File: src/rtl/vobstacle_pkg.sv
// Shared types and lane helpers for the vertical obstacle sequencer.
// Lane speeds, directions and reset positions are derived from the lane index.
package vobstacle_pkg;

    localparam int unsigned N_LANES = 4;

    typedef enum logic [2:0] {
        S_IDLE,
        S_RUN,
        S_UPD,
        S_PAUSE,
        S_HIT
    } state_t;

    function automatic logic [2:0] lane_speed(input logic [1:0] idx);
        return {1'b0, idx} + 3'd1;
    endfunction

    // Even lanes fall, odd lanes rise.
    function automatic logic lane_down(input logic [1:0] idx);
        return ~idx[0];
    endfunction

    function automatic logic [9:0] lane_reset_y(input int unsigned idx,
                                                input int unsigned y_min,
                                                input int unsigned spacing);
        return 10'(y_min + idx * spacing);
    endfunction

    // One frame of motion for one lane, at 11 bits so y+spd cannot overflow.
    function automatic logic [9:0] lane_step(input logic [9:0]  y,
                                             input logic [1:0]  idx,
                                             input logic [10:0] y_min,
                                             input logic [10:0] y_max);
        logic [10:0] spd;
        logic [10:0] y11;
        logic [10:0] n;
        logic [9:0]  res;
        spd = {8'd0, lane_speed(idx)};
        y11 = {1'b0, y};
        if (lane_down(idx)) begin
            n   = y11 + spd;
            res = (n > y_max) ? y_min[9:0] : n[9:0];
        end else begin
            n   = y11 - spd;
            res = (y11 < (y_min + spd)) ? y_max[9:0] : n[9:0];
        end
        return res;
    endfunction

endpackage

File: src/rtl/vobstacle_sched_render.sv
// Pixel window compare for one obstacle lane: column span, bar height, bottom clip.
module vobs_lane_render #(
    parameter int unsigned LANE_X = 308,
    parameter int unsigned OBS_W  = 8,
    parameter int unsigned OBS_H  = 32,
    parameter int unsigned Y_MAX  = 471
) (
    input  logic [9:0] hcount_i,
    input  logic [9:0] vcount_i,
    input  logic [9:0] y_top_i,
    output logic       on_o
);

    logic [10:0] h;
    logic [10:0] v;
    logic [10:0] y_lo;
    logic [10:0] y_hi;

    always_comb begin
        h    = {1'b0, hcount_i};
        v    = {1'b0, vcount_i};
        y_lo = {1'b0, y_top_i};
        y_hi = y_lo + 11'(OBS_H - 1);
        on_o = (h >= 11'(LANE_X)) && (h <= 11'(LANE_X + OBS_W - 1)) &&
               (v >= y_lo) && (v <= y_hi) && (v <= 11'(Y_MAX));
    end

endmodule

File: src/rtl/vobstacle_sched.sv
// Four-lane vertical obstacle sequencer: per-frame lane motion, red bar render,
// sticky player collision, and the run/update/pause/hit control FSM.
module vobstacle_sched
    import vobstacle_pkg::*;
#(
    parameter int unsigned LANE_X0      = 308,
    parameter int unsigned LANE_PITCH   = 40,
    parameter int unsigned OBS_W        = 8,
    parameter int unsigned OBS_H        = 32,
    parameter int unsigned Y_MIN        = 8,
    parameter int unsigned Y_MAX        = 471,
    parameter int unsigned LANE_SPACING = 96
) (
    input  logic       clk,
    input  logic       reset,
    input  logic       frame_tick,
    input  logic       start,
    input  logic       pause,
    input  logic [9:0] Hcount,
    input  logic [9:0] Vcount,
    input  logic       player_px,
    output logic [3:0] Red,
    output logic       hit,
    output logic       running
);

    state_t                   state_q, state_d;
    logic [1:0]               idx_q, idx_d;
    logic                     pause_lat_q, pause_lat_d;
    logic                     hit_q, hit_d;
    logic [3:0]               red_q;
    logic                     pp_q;
    logic [N_LANES-1:0][9:0]  y_q, y_d, y_rst;
    logic [N_LANES-1:0]       lane_on;
    logic                     coin;

    always_comb begin
        for (int unsigned i = 0; i < N_LANES; i++) begin
            y_rst[i] = lane_reset_y(i, Y_MIN, LANE_SPACING);
        end
    end

    for (genvar g = 0; g < N_LANES; g++) begin : g_lane
        vobs_lane_render #(
            .LANE_X(LANE_X0 + g * LANE_PITCH),
            .OBS_W (OBS_W),
            .OBS_H (OBS_H),
            .Y_MAX (Y_MAX)
        ) u_render (
            .hcount_i(Hcount),
            .vcount_i(Vcount),
            .y_top_i (y_q[g]),
            .on_o    (lane_on[g])
        );
    end

    assign coin = (red_q != 4'h0) && pp_q;

    always_comb begin
        state_d     = state_q;
        idx_d       = idx_q;
        pause_lat_d = pause_lat_q;
        y_d         = y_q;
        hit_d       = hit_q | (coin && ((state_q == S_RUN) || (state_q == S_UPD)));
        case (state_q)
            S_IDLE: begin
                if (start) state_d = S_RUN;
            end
            S_RUN: begin
                if (hit_q) begin
                    state_d = S_HIT;
                end else if (pause) begin
                    state_d = S_PAUSE;
                end else if (frame_tick) begin
                    state_d     = S_UPD;
                    idx_d       = '0;
                    pause_lat_d = 1'b0;
                end
            end
            S_UPD: begin
                // A pause arriving mid-update is remembered; the sweep always finishes.
                y_d[idx_q]  = lane_step(y_q[idx_q], idx_q, 11'(Y_MIN), 11'(Y_MAX));
                pause_lat_d = pause_lat_q | pause;
                idx_d       = idx_q + 2'd1;
                if (idx_q == 2'd3) begin
                    if (pause_lat_q | pause) begin
                        state_d = S_PAUSE;
                    end else if (hit_q) begin
                        state_d = S_HIT;
                    end else begin
                        state_d = S_RUN;
                    end
                end
            end
            S_PAUSE: begin
                if (start) state_d = S_RUN;
            end
            S_HIT: begin
                if (start) begin
                    state_d = S_RUN;
                    hit_d   = 1'b0;
                    y_d     = y_rst;
                end
            end
            default: state_d = S_IDLE;
        endcase
    end

    always_ff @(posedge clk or posedge reset) begin
        if (reset) begin
            state_q     <= S_IDLE;
            idx_q       <= '0;
            pause_lat_q <= 1'b0;
            hit_q       <= 1'b0;
            red_q       <= '0;
            pp_q        <= 1'b0;
            y_q         <= y_rst;
        end else begin
            state_q     <= state_d;
            idx_q       <= idx_d;
            pause_lat_q <= pause_lat_d;
            hit_q       <= hit_d;
            red_q       <= (|lane_on) ? 4'hF : 4'h0;
            pp_q        <= player_px;
            y_q         <= y_d;
        end
    end

    assign Red     = red_q;
    assign hit     = hit_q;
    assign running = (state_q == S_RUN) || (state_q == S_UPD);

endmodule

File: config.mk
export PLATFORM = ihp-sg13g2
export DESIGN_NAME = vobstacle_sched
export DESIGN_NICKNAME = d
export VERILOG_FILES = /design/src/rtl/vobstacle_pkg.sv /design/src/rtl/vobstacle_sched_render.sv /design/src/rtl/vobstacle_sched.sv
export SDC_FILE = /design/constraint.sdc
export NUM_CORES = 1
export LEC_CHECK = 0
export BUFFER_PORTS_ARGS = -buffer_cell sg13g2_buf_2
export CORE_ASPECT_RATIO = 2
export CORE_MARGIN = 25
export CORE_UTILIZATION = 55
export DETAILED_ROUTE_END_ITERATION = 16
export GPL_TIMING_DRIVEN = 1
export MAX_ROUTING_LAYER = Metal4
export PLACE_DENSITY = 0.74
export REMOVE_ABC_BUFFERS = 1
export SLEW_MARGIN = 20
export SYNTH_ARGS = -nofsm -noshare
export SYNTH_HDL_FRONTEND = slang
export SYNTH_SLANG_ARGS = --single-unit
File: constraint.sdc
create_clock -name clk -period 3.35 [get_ports clk]
set_clock_uncertainty 0.2 [all_clocks]
set_input_delay 0.335 -clock clk [delete_from_list [all_inputs] [get_ports clk]]
set_output_delay 0.335 -clock clk [all_outputs]
set_load 0.03 [all_outputs]
After elaboration in Yosys (flattened, before gate mapping)
Cells that the tools add are included.

storage, ports and cells
  bits in registers = 52
  output and inout bits = 6
  word-level logic and storage cells = 113

cells by class
  add/subtract/negate cells = 9
  $lt $le $gt $ge = 21
  eq/ne operators = 12
  multiplexer cells = 30
  bitwise gates (word level) = 2
  reductions and logical operators = 29

operators by type and width
  cell                                                                 count
  case mux 40 bit (2 select lines)                                     1
  2-to-1 mux 10 bit                                                    6
  less-or-equal comparator 10 x 9 -> 1 bit (second input constant)     5
  adder 10 x 5 -> 11 bit (second input constant)                       4
  less-or-equal comparator 10 x 11 -> 1 bit                            4
  bitwise mux 40 bit                                                   1
  greater-or-equal comparator 10 bit                                   4
  greater-or-equal comparator 10 x 9 -> 1 bit (second input constant)  4
  2-to-1 mux 40 bit                                                    1
  2-to-1 mux 3 bit                                                     7
  binary-select mux 10 bit (select 2 bit)                              1
  demux 10 bit (select 2 bit)                                          1
  logical AND 1 bit                                                    19
  adder 10 x 3 -> 11 bit                                               1
  greater-than comparator 11 x 9 -> 1 bit (second input constant)      1
  less-than comparator 10 x 5 -> 1 bit                                 1
  != test 2 bit (second input constant)                                5
  subtractor 10 x 3 -> 10 bit                                          1
  case mux 3 bit (3 select lines)                                      1
  equality test 3 x 2 -> 1 bit (second input constant)                 2
  2-to-1 mux 2 bit                                                     3
  adder 4 x 3 -> 5 bit (first input constant)                          1
  2-to-1 mux 1 bit                                                     5
  2-to-1 mux 4 bit                                                     1
  21 further kinds                                                     23

Logic depth before layout (Yosys ltp)
Gate-level depths: netlist of run 1.

  depth in word-level cells = 9
  gate-level depth with buffers = 12

Modules after synthesis
A second synthesis of run 1 with hierarchy kept.

second synthesis, totals
  cells, all modules = 789
  area total of the unflattened synthesis = 9,726.3 um^2

modules (own cells, without submodules)
  module                                  instances  cells an instance  area each (um^2)  sequential area each (um^2)
  vobstacle_sched                         1          309                5,051.1           2,302.5
  vobs_lane_render at g_lane[1].u_render  1          145                1,433.3           0.0
  vobs_lane_render at g_lane[3].u_render  1          120                1,142.9           0.0
  vobs_lane_render at g_lane[0].u_render  1          110                1,083.1           0.0
  vobs_lane_render at g_lane[2].u_render  1          105                1,015.8           0.0

Least setup slack after synthesis of run 1
No wires, ideal clock.

  path kind = in2reg
  start point = input Vcount[1]
  end point = register red_q[2], in the netlist Red[2]
  library setup time = 0.124 ns
  arrival = 1.463 ns
  required time = 3.026 ns
  setup slack = 1.563 ns
  stages on the path = 9
  buffers on the path = 1
  cell sequence = buf_2 > a21oi_2 > a221oi_1 > a21o_1 > nor2b_1 > a221oi_1 > and4_2 > nor4_2 > or4_1

on the way
  word-level cells in the longest chain between the ends = 6
  elaborated cells on any way between the ends = 23
  classes of those cells = 9 x order compare; 1 x mux; 13 x reduce/logical

ends and longest elaborated chain
  item                                RTL line                      text
  from (decl)                         vobstacle_sched.sv:20         input logic [9:0] Vcount,
  greater-or-equal comparator 10 bit  vobstacle_sched_render.sv:25  (v >= y_lo) && (v <= y_hi) && (v <= 11'(Y_MAX));
  logical AND 1 bit                   vobstacle_sched_render.sv:24  on_o = (h >= 11'(LANE_X)) && (h <= 11'(LANE_X + OBS_W - 1)) &&
  logical AND 1 bit (2 in series)     vobstacle_sched_render.sv:25
  OR reduction 4 bit *                vobstacle_sched.sv:123        red_q <= (|lane_on) ? 4'hF : 4'h0;
  2-to-1 mux 4 bit *                  vobstacle_sched.sv:123
  to (signal assigned)                vobstacle_sched.sv:123
  to (decl)                           vobstacle_sched.sv:31         logic [3:0] red_q;

Mark *: on every way between the ends. The rest lies on a longest branch, timed or not.
A chain may end at the register's enable or synchronous reset.

Worst setup path after layout of run 1
  start point = register idx_q[0]
  end point = register y_q[34] (netlist name)

on the way
  word-level cells in the longest chain between the ends = 9
  elaborated cells on any way between the ends = 19
  classes of those cells = 4 x add/sub; 4 x order compare; 10 x mux; 1 x reduce/logical

ends and longest elaborated chain
  item                                     RTL line                text
  from (decl)                              vobstacle_sched.sv:28   logic [1:0] idx_q, idx_d;
  from (signal assigned)                   vobstacle_sched.sv:120  idx_q <= idx_d;
  binary-select mux 10 bit (select 2 bit)  vobstacle_sched.sv:82   y_d[idx_q] = lane_step(y_q[idx_q], idx_q, 11'(Y_MIN), 11'(Y_MAX));
  2-to-1 mux 10 bit (implied by the code)  vobstacle_sched.sv:82
  adder 10 x 3 -> 11 bit                   vobstacle_pkg.sv:42     n = y11 + spd;
  greater-than comparator 11 x 9 -> 1 bit  vobstacle_pkg.sv:43     res = (n > y_max) ? y_min[9:0] : n[9:0];
  2-to-1 mux 10 bit                        vobstacle_pkg.sv:43
  2-to-1 mux 10 bit                        vobstacle_pkg.sv:41     if (lane_down(idx)) begin
  2-to-1 mux 10 bit                        vobstacle_sched.sv:65   case (state_q)
  bitwise mux 40 bit *                     vobstacle_sched.sv:82
  case mux 40 bit (2 select lines) *       vobstacle_sched.sv:65
  to (signal assigned)                     vobstacle_sched.sv:117  y_q <= y_rst;
  to (signal assigned)                     vobstacle_sched.sv:125  y_q <= y_d;
  to (decl)                                vobstacle_sched.sv:33   logic [N_LANES-1:0][9:0] y_q, y_d, y_rst;

Mark *: on every way between the ends. The rest lies on a longest branch, timed or not. The select of a mux whose other input is x is not followed.

==> results of run 1 <==
[layout by cell type (no fill, tap or decap), types with 2 or more instances in the layout]
master / count
and3_1: 4
nor2b_1: 16
a22oi_1: 20
inv_1: 47
dfrbpq_1: 47
nand2_1: 89
xor2_1: 4
nand3b_1: 7
nand2b_1: 17
nor4_1: 7
nor2b_2: 3
nand3_1: 18
nor3_1: 13
buf_1: 39
nand2_2: 4
buf_8: 9
buf_2: 29
and2_1: 10
nor2_1: 59
and4_1: 3
a21o_1: 14
nor4_2: 2
a221oi_1: 23
or2_1: 11
a21oi_2: 3
or4_1: 4
xnor2_1: 14
mux2_1: 4
a21oi_1: 38
o21ai_1: 95
mux4_1: 9
nand4_1: 8
or3_1: 3
[per-stage QoR]
step           utilization (%)  hold slack [ns]
2_1_floorplan                -           0.0810
3_3_place_gp              56.1            0.113
5_1_grt                   57.6           0.0268
4_1_cts                   57.6           0.0343
6_report                  57.6           0.0467
3_5_place_dp              56.1            0.117
[registers in the layout, indices dropped and copies added (netlist names)]
| register | flops |
|---|---|
| state_q | 3 |
| pp_q | 1 |
| hit | 1 |
| y_q | 38 |
| pause_lat_q | 1 |
| idx_q | 2 |
| Red | 1 |
[routing by layer]
layer	global-route usage, %	vias up
Metal1	-	2386
Metal2	25.3	2361
Metal3	9.46	348
Metal4	1.12	0
Metal5	-	-
[where the power goes]
part	total, uW	internal [uW]	switching (uW)
clock	341	198	142
sequential	1380	1100	281
combinational	1690	679	1010
[cell type report]
type,count,area (um^2),share of cell area [%]
sequential,47,2300,27.2
inverter,48,276,3.26
clock buffer,9,212,2.51
timing repair buffer,68,546,6.45
multi-input combinational,506,5130,60.5
clock inverter,1,5.44,0.0643
[logic make-up (layout without fill, tap and decap cells)]
family	after synthesis	in the layout	synth area share (%)
compound gates	193	193	23.8
xor+xnor	18	18	3.14
buf+inv	104	126	10.7
flops	47	47	27.7
mux	13	13	5.00
simple gates	282	282	29.7
[worst max path at each step]
stage                          from  slack, ns  cells after the start                   to
2_1_floorplan  idx_q[1]$_DFFE_PP0P_       1.41                      8   y_q[7]$_DFFE_PP0P_
3_3_place_gp   idx_q[0]$_DFFE_PP0P_       1.16                     11  y_q[14]$_DFFE_PP0P_
3_5_place_dp   idx_q[0]$_DFFE_PP0P_       1.12                     11  y_q[34]$_DFFE_PP0P_
4_1_cts        idx_q[0]$_DFFE_PP0P_       1.09                     11  y_q[34]$_DFFE_PP0P_
5_1_grt        idx_q[0]$_DFFE_PP0P_       0.97                     11  y_q[34]$_DFFE_PP0P_
6_report       idx_q[0]$_DFFE_PP0P_       1.06                     11  y_q[34]$_DFFE_PP0P_
==> flow_summary.json, run 1 <==
{
  "outcome": "completed",
  "dpl_cell_area_mm2": 0.00825,
  "crit_family": "simple AND/OR/NAND/NOR gates",
  "r2r_cells": 11,
  "dieWidth_um": 137,
  "grt_pass1_wl_um": 29900,
  "drive_gt1_share_pct": 8.25,
  "nWellTaps": 0,
  "netlist_instances": 657,
  "cts_htree_levels": 3,
  "die_y_um": 224,
  "antennaDiodeCount": 0,
  "max_stage_delay_ns": 0.42,
  "drt_wl_total_um": 19400,
  "first_iter_violations": 447,
  "clock_path_buffers": 2,
  "fill_cells": 884,
  "fin_crit_sh_pct": 68.2,
  "reg2reg_slack_ns": 1.06,
  "cpMostUsedCell": "buf_1",
  "metal3_length_um": 6470,
  "path_buf_inv": 4,
  "fin_total_pwr_uw": 3410,
  "via_per_inst": 7.50,
  "crit_path_end_kind": "register",
  "cts_tree": "done",
  "yosys.area.top_type": "dfrbpq_1",
  "metal4_length_um": 2790,
  "drc_errors": 0,
  "min_from": "player_px",
  "initial_core_util_pct": 56.6,
  "postCtsHoldBufs": 0,
  "synthTopCellsByArea": "dfrbpq_1 (28%), o21ai_1 (10%), nand2_1 (7.8%)",
  "numCtsBuffers": 9,
  "finish.net_count": 706,
  "reg2reg_to": "y_q[34]$_DFFE_PP0P_",
  "io_buffers": 29,
  "gp_congestion": 0.689,
  "path_clk_slew_ns": 0.03,
  "grt_pass1_vias": 4508,
  "cp_data_arrival_time_ns": 2.14,
  "layout_setup_ws_ns": 1.06,
  "powerDensity_mw_per_mm2": 403,
  "final-hold-violation-count": 0,
  "insertion_delay_ns": 0.18,
  "route.layer.metal2.wl_um": 10200,
  "grt_start_max_net_pins": 9,
  "wl_per_cell_um": 28.6,
  "antenna_found_initial": 0,
  "vias": 5095,
  "fin_setup_tns_ns": 0,
  "core_mm2": 0.0147,
  "fin_crit_ns": 2.29,
  "crit_chain": "inv_8 -> buf_1 -> mux4_1 -> nor4_2 -> nor2b_2 -> nand2_1 -> nor2_2 -> buf_1 -> or3_1 -> a22oi_1 -> inv_1",
  "dr.pass1.iters": 5,
  "fanout_violations": 0,
  "slew_headroom_pct": 84.5,
  "io_pins": 32,
  "post-place-cells": 669,
  "avgSynthCellArea_um2": 12.7,
  "die_area_mm2": 0.0307,
  "cp_slowest_cell": "mux4_1",
  "tightest_slew_ns": 0.388,
  "gr-total-overflow": 0,
  "rsz0062_at_grt": "false",
  "dp_hpwl_um": 16200,
  "cap_violations": 0,
  "antenna_left": 0,
  "rr_startpoint": "idx_q[0]$_DFFE_PP0P_",
  "hold_depth": 1,
  "grt_usage_pct": 11.7,
  "critPathKind": "reg -> reg",
  "hold_class": "in -> reg",
  "ctsResizeCount": 0,
  "highest_layer": "Metal4",
  "synth_area_mm2": 0.00832,
  "ir_worst_vdd_v": 0.00395,
  "cts_setup_buffers": 0,
  "synth_cell_types": 41,
  "synth_top_area_share_pct": 27.7,
  "finalSetupViolCount": 0,
  "synth_common_cells": "o21ai_1 (95), nand2_1 (89), nor2_1 (59)",
  "fmax_ghz": 0.438,
  "crit_required_ns": 3.21,
  "p_leak_uw": 0.417,
  "synthFlopType": "dfrbpq_1",
  "area_growth_pct": 1.81,
  "seq_area_frac_synth_pct": 27.7,
  "fin_area_mm2": 0.00847,
  "yosysMostFrequentCell": "o21ai_1",
  "min_to": "pp_q$_DFF_PP0_",
  "cts.sinks": 47,
  "stdcell_count": 679,
  "worst_setup_path_start_kind": "register",
  "pre_cts_ws_ns": 1.12,
  "rows": 45,
  "synth-seq-cells": 47,
  "crit_fanout": 8,
  "drv_slew": 0,
  "yosys_warnings": 1,
  "cts_root_buf": "buf_8"
}
Power figures use the tool's default switching activity.
==> run 2: changes to the inputs <==
- PLACE_DENSITY: 0.74 -> 0.77
- clock period: 3.35 -> 1.9 ns (I/O delays scaled with it)
==> run 2 against run 1 <==
Die area unchanged. Sequential share of layout area decreased by 1.9 points. Critical path depth decreased by 2. Hold slack improved by 0.024 ns. Clock power increased by 75%. Final cell count increased by 11%. Register-to-register slack got worse by 1.0 ns. Non-clock buffer count increased by 78. Cell area increased by 8.1%. Critical endpoint is now y_q[7]$_DFFE_PP0P_. Largest cell class unchanged. Largest power group unchanged. Highest routed layer unchanged.
==> flow_summary.json, run 2 (synthesized netlist as in run 1, its figures left out) <==
{
  "vias": 5486,
  "critPathKind": "reg -> reg",
  "fin_area_mm2": 0.00915,
  "crit_required_ns": 1.76,
  "first_iter_violations": 514,
  "nWellTaps": 0,
  "grt_pass1_wl_um": 31800,
  "numCtsBuffers": 9,
  "grt_start_max_net_pins": 9,
  "cts.sinks": 47,
  "wl_per_cell_um": 27.5,
  "r2r_cells": 9,
  "powerDensity_mw_per_mm2": 695,
  "initial_core_util_pct": 56.6,
  "drv_slew": 0,
  "via_per_inst": 7.25,
  "io_pins": 32,
  "largest_reg_flops": 38,
  "layout_commonest_cell": "buf_1",
  "top_regs": "y_q: 38 flops, state_q: 3 flops, idx_q: 2 flops",
  "outcome": "completed",
  "antenna_found_initial": 0,
  "dp_hpwl_um": 17200,
  "hold_depth": 4,
  "die_y_um": 224,
  "cts_htree_levels": 3,
  "fill_cells": 845,
  "final-hold-violation-count": 0,
  "gp_congestion": 0.715,
  "crit_path_end_kind": "register",
  "most-common-layout-cells": "buf_1 (103), o21ai_1 (95), nand2_1 (88)",
  "antennaDiodeCount": 0,
  "finalSetupViolCount": 0,
  "antenna_left": 0,
  "core_mm2": 0.0147,
  "crit_fanout": 4,
  "drive_gt1_share_pct": 10.3,
  "grt_pass1_vias": 4865,
  "grt_usage_pct": 12.5,
  "cp_data_arrival_time_ns": 1.71,
  "drc_errors": 0,
  "dpl_cell_area_mm2": 0.00870,
  "cts_tree": "done",
  "die_area_mm2": 0.0307,
  "ir_worst_vdd_v": 0.00981,
  "top_register": "y_q",
  "area_growth_pct": 10.0,
  "gr-total-overflow": 0,
  "hold_class": "in -> reg",
  "final_core_util_pct": 62.3,
  "fin_crit_ns": 1.85,
  "insertion_delay_ns": 0.18,
  "path_clk_slew_ns": 0.03,
  "fanout_violations": 0,
  "fmax_ghz": 0.542,
  "dieWidth_um": 137,
  "io_buffers": 29,
  "cap_violations": 0,
  "dr.pass1.iters": 4,
  "clock_path_buffers": 2,
  "drt_wl_total_um": 20800,
  "slew_headroom_pct": 86.1,
  "worst_setup_path_start_kind": "register",
  "finish.net_count": 784,
  "p_leak_uw": 0.382,
  "rows": 45,
  "fin_crit_sh_pct": 97.2,
  "cts_root_buf": "buf_8",
  "tightest_slew_ns": 0.348
}
[run 2: changes by cell type in the layout (fill, tap and decap cells not counted), sizes merged]
cell,previous run,this run
buf,77,153
dlygate4sd3,0,2
[run 2: path summary, 6_finish.rpt]
kind | startpoint | endpoint | slack (ns)
hold reg to reg | y_q[10]$_DFFE_PP0P_ | y_q[10]$_DFFE_PP0P_ | 0.12
max in group asynchronous | reset | y_q[16]$_DFFE_PP1P_ | 0.86
min in group asynchronous | reset | pp_q$_DFF_PP0_ | 0.10
hold / removal | frame_tick | pause_lat_q$_DFFE_PP0P_ | 0.07
setup reg to reg | y_q[32]$_DFFE_PP0P_ | y_q[7]$_DFFE_PP0P_ | 0.05
setup / recovery | y_q[32]$_DFFE_PP0P_ | y_q[7]$_DFFE_PP0P_ | 0.05
[run 2: through the flow]
| stage | TNS [ns] | hold slack [ns] | std cells | worst slack, ns | total power [uW] |
|---|---|---|---|---|---|
| after CTS | 0 | 0.0549 | 740 | 0.0269 | 6230 |
| after detailed placement | 0 | 0.0822 | 726 | 0.00972 | 5600 |
| after global placement | 0 | 0.0814 | 726 | 0.0406 | 5480 |
| after global routing | -0.171 | 0.0875 | 757 | -0.0361 | 6780 |
| final | 0 | 0.0707 | 757 | 0.0537 | 6360 |
| after floorplan | -0.128 | 0.0222 | 601 | -0.0396 | 4460 |
[run 2: final cells by class]
cell class,instances,area (um^2),area share [%]
repair buffers,146,1200,13.2
multi-input cells,506,5140,56.2
inverters,48,278,3.03
clock inverters,1,5.44,0.0595
clock buffers,9,212,2.32
flip-flops and latches,47,2310,25.3
[run 2: timing repair]
item	4_1_cts	5_1_grt
pin swaps	1	13
hold endpoints to repair	2	0
hold buffers	2	0
setup endpoints to repair	1	31
gates resized for setup	0	11
gates cloned	0	0
setup buffers	2	18
[run 2: critical path, stage by stage (launching register included)]
cell	delay, ns
dfrbpq_1	0.25
inv_1	0.07
mux4_1	0.24
a22oi_1	0.12
a21o_1	0.19
a21oi_1	0.09
o21ai_1	0.23
nand3_1	0.14
o21ai_1	0.08
a21o_1	0.13
[run 2: layer usage]
metal	up-vias	global-route usage, %	wire, um
Metal2	2482	26.1	10200
Metal4	0	2.24	3850
Metal1	2542	-	-
Metal5	-	-	0
Metal3	462	9.96	6800
[run 2: power by group]
part | internal (uW) | switching, uW
clock | 349 | 246
combinational | 1410 | 2010
sequential | 1950 | 394
==> run 3: changes to the inputs <==
- PLACE_DENSITY: 0.77 -> 0.76
- SYNTH_HIERARCHICAL: unset -> 1
==> run 3 against run 2 <==
Global-route usage rose by 0.39 points. Worst setup slack worse by 0.0053 ns. First-iteration DRC count is 32% higher. Via count grew 20%. Combinational power increased by 20%. Register-to-register slack hardly changed. Critical path depth did not move. Final cell count up 22%. Utilization up 0.46 points.
==> flow_summary.json, run 3 <==
{
  "grt_pass1_vias": 5851,
  "worst_setup_path_start_kind": "register",
  "fin_crit_ns": 1.85,
  "first_iter_violations": 677,
  "die_y_um": 238,
  "synth-seq-cells": 47,
  "initial_core_util_pct": 56.4,
  "io_buffers": 29,
  "synth_area_mm2": 0.00973,
  "wl_per_cell_um": 25.6,
  "critPathKind": "reg -> reg",
  "p_sw_share_pct": 42.7,
  "numCtsBuffers": 9,
  "rr_startpoint": "y_q[21]$_DFFE_PP0P_",
  "crit_fanout": 6,
  "most-common-layout-cells": "o21ai_1 (98), buf_1 (89), nand2_1 (86)",
  "min_from": "pause",
  "layout_commonest_cell": "o21ai_1",
  "finish.net_count": 952,
  "seq_area_frac_synth_pct": 23.7,
  "yosys.area.top_type": "dfrbpq_1",
  "metal4_length_um": 3660,
  "cts.sinks": 47,
  "top_regs": "y_q: 38 flops, state_q: 3 flops, idx_q: 2 flops",
  "whs_ns": 0.0425,
  "p_switching_uw": 3010,
  "fanout_violations": 0,
  "final-hold-violation-count": 0,
  "vias": 6591,
  "highest_layer": "Metal4",
  "drc_errors": 0,
  "hold_depth": 3,
  "synth_top_area_share_pct": 23.7,
  "finalSetupViolCount": 0,
  "area_growth_pct": 11.2,
  "clock_path_buffers": 2,
  "gp_congestion": 0.633,
  "fin_setup_tns_ns": 0,
  "cap_violations": 0,
  "cp_data_arrival_time_ns": 1.71,
  "clockPowerShare_pct": 8.4,
  "hold_class": "in -> reg",
  "via_per_inst": 7.13,
  "powerDensity_mw_per_mm2": 651,
  "drv_slew": 0,
  "synthFlopType": "dfrbpq_1",
  "insertion_delay_ns": 0.18,
  "crit_path_end_kind": "register",
  "intPower_uw": 4030,
  "combPwrFrac_pct": 58.3,
  "top_register": "y_q",
  "avgSynthCellArea_um2": 12.3,
  "metal3_length_um": 7550,
  "synthTopCellsByArea": "dfrbpq_1 (24%), o21ai_1 (9.1%), nand2_1 (6.4%)",
  "die_area_mm2": 0.0343,
  "yosys_warnings": 7,
  "rows": 49,
  "synth_cell_types": 42,
  "synth_common_cells": "o21ai_1 (98), nand2_1 (86), inv_1 (69)",
  "ir_worst_vdd_v": 0.00646,
  "dr.pass1.iters": 5,
  "netlist_instances": 789,
  "grt_start_max_net_pins": 9,
  "cts_root_buf": "buf_8",
  "io_pins": 32,
  "p_seq_share_pct": 33.2,
  "crit_required_ns": 1.76,
  "fmax_ghz": 0.540,
  "max_stage_delay_ns": 0.23,
  "dp_hpwl_um": 19900,
  "gr-total-overflow": 0,
  "cts_htree_levels": 3,
  "antennaDiodeCount": 0,
  "rsz0062_at_grt": "true",
  "cp_slowest_cell": "dfrbpq_1",
  "nWellTaps": 0,
  "grt_usage_pct": 12.9,
  "drive_gt1_share_pct": 10.2,
  "path_clk_slew_ns": 0.03,
  "route.layer.metal2.wl_um": 12500,
  "drt_wl_total_um": 23700,
  "yosysMostFrequentCell": "o21ai_1",
  "reg2reg_slack_ns": 0.05,
  "cts_tree": "done",
  "slew_headroom_pct": 85.5,
  "p_leak_uw": 0.445,
  "crit_chain": "nor3_2 -> buf_2 -> nand2_2 -> xnor2_1 -> a221oi_1 -> or3_1 -> o21ai_1 -> a21oi_1 -> or4_1",
  "reg2reg_to": "Red[2]$_DFF_PP0_",
  "tightest_slew_ns": 0.362,
  "antenna_left": 0,
  "r2r_cells": 9,
  "core_mm2": 0.0172,
  "grt_pass1_wl_um": 37800,
  "min_to": "pause_lat_q$_DFFE_PP0P_",
  "dieWidth_um": 144,
  "outcome": "completed",
  "antenna_found_initial": 0,
  "fin_crit_sh_pct": 97.4,
  "largest_reg_flops": 38
}
-- run 3: cells by family after synthesis --
logic type	Yosys count	share of synthesized area [%]
mux	21	5.60
other cells	1	0.0746
simple gates	382	35.5
flops	47	23.7
xor+xnor	25	3.73
compound gates	215	22.8
buf+inv	98	8.60
-- run 3: worst max path at each step --
| stage | from | endpoint | slack, ns | cells after the start |
|---|---|---|---|---|
| floorplan | idx_q[1]$_DFFE_PP0P_ | y_q[16]$_DFFE_PP1P_ | -0.04 | 6 |
| global placement | idx_q[0]$_DFFE_PP0P_ | y_q[16]$_DFFE_PP1P_ | 0.1 | 8 |
| detailed placement | idx_q[0]$_DFFE_PP0P_ | y_q[31]$_DFFE_PP0P_ | 0.04 | 8 |
| CTS | idx_q[0]$_DFFE_PP0P_ | y_q[31]$_DFFE_PP0P_ | 0.02 | 8 |
| global route | y_q[30]$_DFFE_PP0P_ | Red[2]$_DFF_PP0_ | -0.03 | 10 |
| finish | y_q[21]$_DFFE_PP0P_ | Red[2]$_DFF_PP0_ | 0.05 | 9 |
-- run 3: power groups by stage --
stage / registers, uW / clock network, uW / logic [uW]
CTS: 2340 / 599 / 3940
global placement: 2330 / 0 / 3760
global route: 2400 / 632 / 4490
detailed placement: 2350 / 0 / 3920
floorplan: 2370 / 0 / 2600
finish: 2340 / 592 / 4110
-- run 3: metrics by stage --
stage | instance area (um^2) | worst slack [ns] | instances | utilization [%] | power [uW]
after floorplan | 9330 | -0.0443 | 769 | - | 4970
after detailed placement | 10500 | 0.0430 | 908 | 60.9 | 6270
final | 10800 | 0.0485 | 925 | 62.7 | 7040
after global routing | 10800 | -0.0335 | 925 | 62.7 | 7520
after CTS | 10700 | 0.0215 | 919 | 62.2 | 6880
after global placement | 10500 | 0.0996 | 908 | 60.9 | 6090
-- run 3: final cells by class --
type,count,area [um^2]
tie,10,72.6
clock buffer,9,212
inverter,69,377
clock inverter,1,5.44
fill,984,6430
multi-input combinational,643,6580
timing repair buffer,146,1260
sequential,47,2310
-- run 3: what timing repair did --
item,CTS,global route
setup buffers,0,6
resized for setup,0,9
endpoints found under the hold margin,1,0
hold buffers,1,0
setup endpoints to repair,0,32
-- run 3: routing by layer --
metal	track usage, %	vias to the layer above
Metal3	9.96	511
Metal2	27.3	2969
Metal4	2.37	0
Metal1	-	3111
Metal5	-	-
-- run 3: critical path: cells and delay by family (launching register included) --
| kind | cells | cell delay [ns] |
|---|---|---|
| AOI/OAI and AO/OA | 3 | 0.29 |
| DFF | 1 | 0.23 |
| buffers and inverters | 1 | 0.16 |
| and+or+nand+nor | 4 | 0.74 |
| xor gates and xnor gates | 1 | 0.10 |
